<file path="config.mk">
export PLATFORM = ihp-sg13g2
export DESIGN_NAME = alarma_luz
export DESIGN_NICKNAME = d
export VERILOG_FILES = /design/src/rtl/alarma_pkg.sv /design/src/rtl/alarma_debounce.sv /design/src/rtl/alarma_luz.sv
export SDC_FILE = /design/constraint.sdc
export NUM_CORES = 1
export LEC_CHECK = 0
export ABC_AREA = 1
export BUFFER_PORTS_ARGS = -buffer_cell sg13g2_buf_2
export CELL_PAD_IN_SITES_DETAIL_PLACEMENT = 1
export CELL_PAD_IN_SITES_GLOBAL_PLACEMENT = 2
export CORE_MARGIN = 20
export CORE_UTILIZATION = 25
export CTS_CLUSTER_SIZE = 4
export DETAILED_ROUTE_END_ITERATION = 8
export PLACE_DENSITY_LB_ADDON = 0.1
export SYNTH_ARGS = -nofsm -noshare
export SYNTH_HDL_FRONTEND = slang
export SYNTH_SLANG_ARGS = --single-unit
</file>
<file path="constraint.sdc">
create_clock -name CLK -period 1.1 [get_ports CLK]
set_input_delay 0.22 -clock CLK [delete_from_list [all_inputs] [get_ports CLK]]
set_output_delay 0.22 -clock CLK [all_outputs]
set_load 0.02 [all_outputs]
</file>
<file path="src/rtl/alarma_pkg.sv">
// alarma_pkg: state codes, parameter defaults and counter sizing shared by the alarma_luz blocks.
package alarma_pkg;

    typedef enum logic [1:0] {
        IDLE   = 2'b00,
        ARMING = 2'b01,
        ARMED  = 2'b10,
        ALARM  = 2'b11
    } state_t;

    localparam int DEB_CYCLES_DEF = 3;
    localparam int ARM_DELAY_DEF  = 8;
    localparam int BLINK_DIV_DEF  = 4;

    function automatic int cnt_w(input int n);
        return (n > 1) ? $clog2(n) : 1;
    endfunction

endpackage

</file>
<file path="src/rtl/alarma_debounce.sv">
// alarma_debounce: 2-flop synchronizer, debounce filter when ALARMA_DEBOUNCE_EN is defined, one-cycle press pulse.
// A level already high when reset is released is not reported until it has been seen low.
module alarma_debounce
    import alarma_pkg::*;
#(
    parameter int DEB_CYCLES = DEB_CYCLES_DEF
) (
    input  logic CLK,
    input  logic RST,
    input  logic din,
    output logic press
);

`ifdef ALARMA_DEBOUNCE_EN
    localparam int DEB_N = DEB_CYCLES;
`else
    localparam int DEB_N = 0 * DEB_CYCLES;
`endif

    logic [1:0] sync;
    logic [1:0] vld;
    logic       lvl;
    logic       prev;
    logic       ok;

    // vld marks when sync[1] carries a real sample rather than its reset value
    always_ff @(posedge CLK) begin
        if (!RST) begin
            sync <= '0;
            vld  <= '0;
            prev <= 1'b0;
            ok   <= 1'b0;
        end else begin
            sync <= {sync[0], din};
            vld  <= {vld[0], 1'b1};
            prev <= lvl;
            ok   <= ok | (vld[1] & ~sync[1]);
        end
    end

    generate
        if (DEB_N > 0) begin : g_filt
            localparam int             DW   = cnt_w(DEB_N);
            localparam logic [DW-1:0]  LAST = DW'(DEB_N - 1);
            logic [DW-1:0] cnt;
            logic          deb;
            always_ff @(posedge CLK) begin
                if (!RST) begin
                    cnt <= '0;
                    deb <= 1'b0;
                end else if (sync[1] == deb) begin
                    cnt <= '0;
                end else if (cnt == LAST) begin
                    deb <= sync[1];
                    cnt <= '0;
                end else begin
                    cnt <= cnt + 1'b1;
                end
            end
            assign lvl = deb;
        end else begin : g_raw
            assign lvl = sync[1];
        end
    endgenerate

    assign press = lvl & ~prev & ok;

endmodule

</file>
<file path="src/rtl/alarma_luz.sv">
// alarma_luz: push-button armed intrusion alarm driving a steady/blinking light.
// Define ALARMA_DEBOUNCE_EN to filter Button bounce over DEB_CYCLES synchronized samples.
module alarma_luz
    import alarma_pkg::*;
#(
    parameter int DEB_CYCLES = DEB_CYCLES_DEF,
    parameter int ARM_DELAY  = ARM_DELAY_DEF,
    parameter int BLINK_DIV  = BLINK_DIV_DEF
) (
    input  logic       CLK,
    input  logic       RST,
    input  logic       Button,
    input  logic       SENSOR,
    output logic       LUZ,
    output logic [1:0] ESTADO
);

    localparam int            AW         = cnt_w(ARM_DELAY);
    localparam int            BW         = cnt_w(BLINK_DIV);
    localparam logic [AW-1:0] ARM_LAST   = AW'(ARM_DELAY - 1);
    localparam logic [BW-1:0] BLINK_LAST = BW'(BLINK_DIV - 1);

    state_t        state, state_n;
    logic [AW-1:0] arm_cnt, arm_cnt_n;
    logic [BW-1:0] blk_cnt, blk_cnt_n;
    logic          luz_n;
    logic          press;
    logic [1:0]    sens;

    alarma_debounce #(.DEB_CYCLES(DEB_CYCLES)) u_btn (
        .CLK  (CLK),
        .RST  (RST),
        .din  (Button),
        .press(press)
    );

    always_ff @(posedge CLK) begin
        if (!RST) begin
            state   <= IDLE;
            arm_cnt <= '0;
            blk_cnt <= '0;
            LUZ     <= 1'b0;
            sens    <= '0;
        end else begin
            state   <= state_n;
            arm_cnt <= arm_cnt_n;
            blk_cnt <= blk_cnt_n;
            LUZ     <= luz_n;
            sens    <= {sens[0], SENSOR};
        end
    end

    // counters default to zero so every state entry starts them cleared
    always_comb begin
        state_n   = state;
        arm_cnt_n = '0;
        blk_cnt_n = '0;
        luz_n     = 1'b0;
        case (state)
            IDLE: begin
                state_n = press ? ARMING : IDLE;
                luz_n   = press;
            end
            ARMING: begin
                state_n   = press ? IDLE : (arm_cnt == ARM_LAST) ? ARMED : ARMING;
                luz_n     = state_n == ARMING;
                arm_cnt_n = (state_n == ARMING) ? arm_cnt + 1'b1 : '0;
            end
            ARMED: begin
                state_n = press ? IDLE : sens[1] ? ALARM : ARMED;
                luz_n   = state_n == ALARM;
            end
            ALARM: begin
                state_n   = press ? IDLE : ALARM;
                blk_cnt_n = (press || blk_cnt == BLINK_LAST) ? '0 : blk_cnt + 1'b1;
                luz_n     = !press && (LUZ ^ (blk_cnt == BLINK_LAST));
            end
            default: state_n = IDLE;
        endcase
    end

    assign ESTADO = state;

endmodule

</file>
==> results of run 1 <==
==> cell families after synthesis <==
family / synth area share (%)
AOI/OAI and AO/OA: 3.07
DFF: 63.1
buffers and inverters: 8.61
and+or+nand+nor: 23.5
xor gates and xnor gates: 1.17
other: 0.584
==> area by class of cell <==
| type | instances | area share (%) |
|---|---|---|
| clock buffer | 5 | 4.96 |
| inverter | 14 | 5.71 |
| multi-input combinational | 36 | 23.6 |
| sequential | 16 | 53.6 |
| tie | 16 | 7.94 |
| timing repair buffer | 7 | 4.22 |
==> cells in the final DEF (no fill, tap or decap) <==
cell type	netlist	final
sg13g2_dfrbpq_1	16	16
sg13g2_tiehi	1	16
sg13g2_nand2_1	13	13
sg13g2_inv_1	10	10
sg13g2_nand3_1	6	6
sg13g2_buf_2	0	6
sg13g2_nor2_1	5	5
sg13g2_buf_4	0	5
sg13g2_inv_2	4	4
sg13g2_nor3_2	4	4
sg13g2_nand2b_1	2	2
sg13g2_a21oi_2	2	2
sg13g2_nor2b_2	1	1
sg13g2_nand2_2	1	1
sg13g2_xnor2_1	1	1
sg13g2_a21oi_1	1	1
sg13g2_buf_1	0	1
==> sequential cells by signal (all words and copies together), names as in the netlist <==
name and flops:
ESTADO 2, LUZ 1, arm_cnt 3, blk_cnt 2
sens 2, u_btn.ok 1, u_btn.prev 1, u_btn.sync 2
u_btn.vld 2
==> how the worst max path moves through the flow <==
stage | slack [ps] | endpoint | depth (start not counted)
after floorplan | 400 | arm_cnt[1]$_SDFF_PN0_ | 4
after global placement | 350 | LUZ$_SDFF_PN0_ | 5
after detailed placement | 340 | arm_cnt[1]$_SDFF_PN0_ | 5
after CTS | 310 | ESTADO[1] | 1
after global routing | 280 | ESTADO[1] | 1
final | 340 | ESTADO[1] | 1
==> metrics by stage <==
| stage | worst slack [ps] | cells | instance area (um^2) | hold slack (ps) | utilization, % |
|---|---|---|---|---|---|
| global placement | 345 | 89 | 1390 | 249 | 30.9 |
| CTS | 312 | 94 | 1460 | 178 | 32.5 |
| detailed placement | 338 | 89 | 1390 | 252 | 30.9 |
| finish | 341 | 94 | 1460 | 183 | 32.5 |
| global route | 281 | 94 | 1460 | 184 | 32.5 |
| floorplan | 400 | 83 | 1350 | 241 | - |
==> metal layers <==
layer	part of all wire, %	vias to the layer above	routed length, um
Metal1	-	256	-
Metal2	59	151	979
Metal3	40	4	661
Metal4	0.73	0	12
Metal5	0	-	0
==> where the power goes <==
part	total, mW	switching (mW)	internal, mW
Combinational	0.0270	0.0177	0.00928
Sequential	0.806	0.00393	0.802
Clock	0.294	0.127	0.166
Total	1.13	0.149	0.977
==> out/results.txt, run 1 <==
The run gives 180 ps as the clock latency of the later-clocked register in the worst-skew pair. For the I/O pin count, the log shows 7. Slowest cell on the critical path: sg13g2_dfrbpq_1.

STA classifies the critical path endpoint as a primary output. The tools report the total half-perimeter wirelength after legalization and detailed placement as 1320 um. For this run, global-route usage on Metal2 was measured as 6.38%. The first detailed-routing pass ran for 2 iterations. Clock tree synthesis inserted a total of 5 buffers.

The final worst-path cycle share works out to 69.0%. For the finished layout, the period the worst path requires is 759 ps. Buffers placed on the I/O ports in this run total 6. STA classifies the critical path startpoint as a flip-flop. Entering global routing, the biggest net connects 9 pins.

Among all cell types in the netlist, the one instantiated most often is sg13g2_dfrbpq_1. Along the worst path, the maximum fanout reaches 5. Warning count from the yosys run: 1. In this run the worst setup path begins at ESTADO[1]$_SDFF_PN0_. The run gives 0 as the final count of pins violating max slew. The clock tree synthesis step divided the H-tree into 2 levels. Once detail routing completed, the nets flagged for antenna violations numbered 0. The via count of the first global-routing pass is 440, and the required time at the endpoint of the critical path is 880 ps. Sum of buffers and inverters on the critical path: 1.

The via count of the routed design was 411. In this run, synthesis produced a sequential element count of 16. The number of antenna violations at the first check in global routing was 0. The worst hold path terminates at u_btn.sync[0]$_SDFF_PN0_. Row count: 17.

The final total power was 1.13 mW; the number of vias per cell was 4.37. Global routing consumed, over all layers together, 2.34% of the routing resources. The number of hold buffers added after cts is 0, and the cell area after synthesis is 1240 um^2. The area of the multi-input gates was 345 um^2. For the detailed router's first-iteration violation count, the log shows 14. Synthesized area per cell: 18.3 um^2.

The kind of cell with the highest combined delay along the critical path is flip-flops. The tool flagged a number of max-cap violations equal to 0. The flow ran to the end, and the final reports show no timing, DRC or antenna violations. Summing the sequential cell areas from Yosys gives 63.1% of the chip area. The total area inside the core boundary comes to 4500 um^2.

Summed over all instances, the cell type with the most area after synthesis is sg13g2_dfrbpq_1. Summed over all layers, the global routing overflow is 0. The tools report the number of max-fanout violations in the final report as 0.

The worst min-delay path startpoint is Button. Summed over all layers, the routed wires come to 1650 um. The largest stage delay on the critical path works out to 230 ps. Weighted congestion at the end of routability-driven global placement: 0.471.

Most frequently used flop master after synthesis: sg13g2_dfrbpq_1. The number of filler cells placed in the layout was 329; the final-layout setup total negative slack was 0 ps. After synthesis, the netlist uses 15 different library cells.

Across the VDD grid, the largest voltage drop is 4810 uV. The worst register-to-register path has a setup slack of 380 ps. The master cell of the clock root buffer is sg13g2_buf_4.

Dividing the detail-routed wire length by the instance count gives 17.6 um. Setup violations remaining at the end of the flow were counted as 0. The end of the worst register-to-register path is LUZ$_SDFF_PN0_. Clock-pin slew was measured on the worst setup and hold paths at 40 ps.

Synthesis produced a netlist whose cell count is 68. The worst setup path is of the reg -> out kind. For this design the ratio of total power to cell area is 770 nW/um^2. Traced cell by cell, the critical path runs through buf_2. The portion of synthesized cell area occupied by the leading cell type was 63.1%. The die is 111 um wide. The tools report the tap cell count as 0.

The worst slew margin relative to its limit was 94.3%. The leakage power is 186 nW, and the count of clock tree sinks is 16. The first global-routing pass estimated 2810 um of wire. The setup clock skew after layout is 2.16 ps, and the Metal3 capacity usage during global routing is 3.35%.

The ratio of cells with drive above 1 in the final layout works out to 24.5%. Number of cells upsized or downsized after cts: 0. The min-delay analysis places its worst path in the category in -> reg.

Post-CTS timing repair inserted 0 buffers for setup. Once the floorplan was initialized, standard cells occupied 27.6% of the core. For the final hold violation count, the log shows 0.

The post-synthesis to final-layout area growth came out at 17.7%. For the pin with the worst max-slew slack, the measured transition is 143 ps. The worst register-to-register path has a depth of 5.

Global routing's busiest layer: Metal2. The highest achievable clock rate is 1320 MHz. At the end of the flow, the number of nets in the layout was 100. The run gives 540 ps as the arrival time of data at the critical path endpoint.

The launching point of the worst reg2reg path was u_btn.sync[1]$_SDFF_PN0_. TritonCTS built the clock tree. The repair_antennas step left the layout with diodes totalling 0. The logs give 2 for the number of buffers on the longest clock path and 0% for the global routing usage on Metal4. Die area: 12200 um^2. Counting instances in the post-synthesis netlist gives the leading cell types as sg13g2_dfrbpq_1, sg13g2_nand2_1, sg13g2_inv_1. Die height: 111 um.

In the post-synthesis netlist, the biggest area contributors are sg13g2_dfrbpq_1, sg13g2_nand2_1, sg13g2_nor3_2, sg13g2_inv_1, sg13g2_nand3_1. In the routed design, unresolved DRC markers number 0. The tools report the area used by sequential logic in the layout as 784 um^2. Setup repair after global routing left no endpoint under its margin.

Along the worst hold path, the cell count comes to 3.
Power figures use the tool's default switching activity.
==> inputs of run 2 (changes only) <==
==> constraint.sdc (replaced) <==
create_clock -name CLK -period 0.8 [get_ports CLK]
set_input_delay 0.16 -clock CLK [delete_from_list [all_inputs] [get_ports CLK]]
set_output_delay 0.16 -clock CLK [all_outputs]
set_load 0.02 [all_outputs]
==> run 2 against run 1 <==
  * Total power grew 38%
  * Die area is the same
  * Combinational power grew 40%
  * Via count grew 4.4%
  * Critical path depth grew 3
  * Critical endpoint is now blk_cnt[1]$_SDFF_PP0_
  * Highest routed layer unchanged
==> out/results.txt, run 2 (synthesis gave the netlist of run 1 again) <==
The run finished with clean final reports. The arrival time of data at the critical path endpoint was 770 ps (+230 ps); the DRC violation count after routing was 0 (unchanged). The tools report the number of max-fanout violations in the final report as 0 (unchanged). The switching power total was 0.210 mW (+41%). The transition time at the pin with the least slew margin was 138 ps (-5.45 ps); the combinational cell fraction of total power was 2.4% (about the same). The total global routing track utilization was 2.26% (-0.076 points). The remaining number of nets flagged by the antenna check after routing came out at 0 (unchanged). The slowest cell on the critical path was sg13g2_dfrbpq_1.

The endpoint identified for the worst register-to-register timing path is blk_cnt[1]$_SDFF_PP0_. The logs give 5 (unchanged) for the number of CTS-inserted buffers and 2 (unchanged) for the number of optimization iterations in the first detailed-route pass. Cell-internal power: 1.34 mW (+38%). The total number of cells along the worst setup path is 4 (+3), and the final net count is 101 (+1.0%). The tools report the via count of the first global-routing pass as 462 (+5.0%).

The class of the most critical hold timing path was in -> reg. The worst min-delay path startpoint was Button. The die height works out to 111 um (unchanged).

The worst setup path is launched from a flip-flop. The number of hold buffers added after cts is 0 (unchanged), and the weighted congestion at the end of routability-driven global placement is 0.471 (-0.11%). The sum of buffers and inverters on the critical path works out to 1 (unchanged). Timing would allow up to 1400 MHz. The worst hold path stage count came out at 3 (unchanged).

The leakage power was 183 nW (-1.6%). STA classifies the critical path endpoint as a flip-flop. The die span in x is 111 um (unchanged), and the final worst-path cycle share is 89.1%. Final hold violation count: 0 (unchanged). The setup clock skew after layout is 2.61 ps (+0.445 ps), and the largest stage delay on the critical path is 240 ps (about the same). For the finished layout, the period the worst path requires is 713 ps. The total power per unit cell area was 1060 nW/um^2 (+37%); the final-layout setup total negative slack was 0 ps (unchanged). The number of antenna violations at the first check in global routing was 0 (unchanged); the setup violation total in the final timing report was 0 (unchanged). Required time at the endpoint of the critical path: 860 ps (-20 ps). The share of total power in sequential cells is 71.3% (-0.2 points), and the number of vias per cell is 4.52 (+3.3%). The overflow left after global routing is 0 (unchanged), and the clock transition at the registers of the reported paths is 40 ps (about the same). The row count is 17 (unchanged), and the total length of routed wires is 1630 um (-1.2%).

Routed wirelength normalized by instance count: 17.2 um (-2.2%). The worst setup slack for register-to-register paths is 90 ps (-290 ps). The tap cell count is 0 (unchanged), and the maximum fanout along the worst path is 5 (unchanged). The starting density of the core was 27.6% (unchanged). Total of max-cap violations: 0 (unchanged).

The logic depth of the worst register-to-register path came out at 4 (-1). The I/O pin count came out at 7 (unchanged). CTS placed an instance of sg13g2_buf_4 at the clock tree root. Share of total power in the clock network: 26.3% (+0.2 points). The port buffer count is 6 (unchanged), and the via count of the routed design is 429 (+4.4%). Detailed router's first-iteration violation count: 11 (-3). For the number of cells upsized or downsized after cts, the log shows 0 (unchanged). The run gives 16 (unchanged) as the count of clock tree sinks.

The die area is 12200 um^2 (unchanged), and the final count of pins violating max slew is 0 (unchanged). The ratio of cells with drive above 1 in the final layout is 24.2% (-0.26 points). The maximum number of pins on one net before global-route repair was 9 (unchanged). The standard cell core area came out at 4500 um^2 (unchanged). Sum of Metal4 wire segment lengths after detailed routing: 7 um (-42%).

The tools report the number of buffers on the longest clock path as 2 (unchanged). Setup repair after global routing left no endpoint under its margin. The logs give 1470 um^2 (+0.50%) for the final standard cell area without fillers and 18500 uV (+280%) for the worst supply voltage drop on vdd.

The fraction of power spent switching nets is 13.5% (+0.29 points), and the number of inserted diodes is 0 (unchanged). In this run the critical register-to-register path is launched from ESTADO[1]$_SDFF_PN0_. The run gives 902 um (-7.9%) as the wire length the detailed router placed on Metal2.

The clock latency of the later-clocked register in the worst-skew pair is 180 ps (about the same). Kind of critical path: reg -> reg. The register with the most flip-flops in the final layout is arm_cnt. The cell area after placement is 1400 um^2 (+0.52%).

The run gives 2 (unchanged) as the level count of the clock H-tree. The post-synthesis to final-layout area growth is 18.2%, and the wire length on Metal3 is 722 um (+9.2%). The critical path goes through nand2_1 > nor3_2 > inv_2 > nor3_2. The flip-flop count of the largest register, all copies and words added is 3 (unchanged). The most numerous cell on the critical path was sg13g2_nor3_2. Broken down by cell family, the worst path's largest delay share belongs to simple AND/OR/NAND/NOR gates. The global-route wire length before repair is 2760 um (-1.8%).

The count of buffers added by post-CTS timing repair for setup is 0 (unchanged). Endpoint with the worst hold slack: u_btn.sync[0]$_SDFF_PN0_. TritonCTS built the clock tree.

The library cells used most frequently in the layout, excluding fill and tap cells, are sg13g2_dfrbpq_1, sg13g2_tiehi, sg13g2_nand2_1. Worst slew margin relative to its limit: 94.5% (+0.22 points).
-- run 2: cell count changes in the layout (fill, tap and decap cells not counted), sizes merged --
cell	change
buf	+1
-- run 2: final cells by class --
type / count / area [um^2]
clock buffers: 5 / 72.6
fillers: 343 / 3030
inverters: 14 / 83.5
multi-input cells: 36 / 345
flip-flops and latches: 16 / 784
tie cells: 16 / 116
repair buffers: 8 / 68.9
-- run 2: power by group through the flow --
stage / Sequential (mW) / Combinational, mW / Clock [mW]
finish: 1.11 / 0.0379 / 0.409
global placement: 1.12 / 0.0374 / 0
global route: 1.11 / 0.0447 / 0.463
CTS: 1.11 / 0.0377 / 0.431
floorplan: 1.12 / 0.0287 / 0
detailed placement: 1.12 / 0.0377 / 0
-- run 2: metrics by stage --
| stage | setup slack, ps | power [mW] | utilization, % | hold WS, ps | instances |
|---|---|---|---|---|---|
| 2_1_floorplan | 99.8 | 1.15 | - | 192 | 83 |
| 3_3_place_gp | 79.1 | 1.16 | 31.0 | 251 | 90 |
| 3_5_place_dp | 82.3 | 1.16 | 31.0 | 247 | 90 |
| 4_1_cts | 69.0 | 1.58 | 32.6 | 115 | 95 |
| 5_1_grt | 19.3 | 1.62 | 32.6 | 116 | 95 |
| 6_report | 87.0 | 1.55 | 32.6 | 121 | 95 |
-- run 2: worst max-delay path by stage --
stage	startpoint	to	slack (ps)
floorplan	ESTADO[0]$_SDFF_PN0_	arm_cnt[1]$_SDFF_PN0_	100
finish	ESTADO[1]$_SDFF_PN0_	blk_cnt[1]$_SDFF_PP0_	90
global placement	ESTADO[1]$_SDFF_PN0_	blk_cnt[1]$_SDFF_PP0_	80
detailed placement	ESTADO[1]$_SDFF_PN0_	blk_cnt[1]$_SDFF_PP0_	80
CTS	ESTADO[1]$_SDFF_PN0_	blk_cnt[1]$_SDFF_PP0_	70
global route	ESTADO[0]$_SDFF_PN0_	arm_cnt[0]$_SDFF_PN0_	20
-- run 2: layer usage --
| layer | vias up | global-route usage (%) | part of all wire (%) |
|---|---|---|---|
| Metal1 | 258 | - | - |
| Metal3 | 4 | 3.68 | 44 |
| Metal4 | 0 | 0 | 0.43 |
| Metal5 | - | 0 | 0 |
| Metal2 | 167 | 5.60 | 55 |
-- run 2: tightest hold or removal path, delay by kind of cell --
family        cells  cell delay, ps
buf+inv           2              80
simple gates      1              30
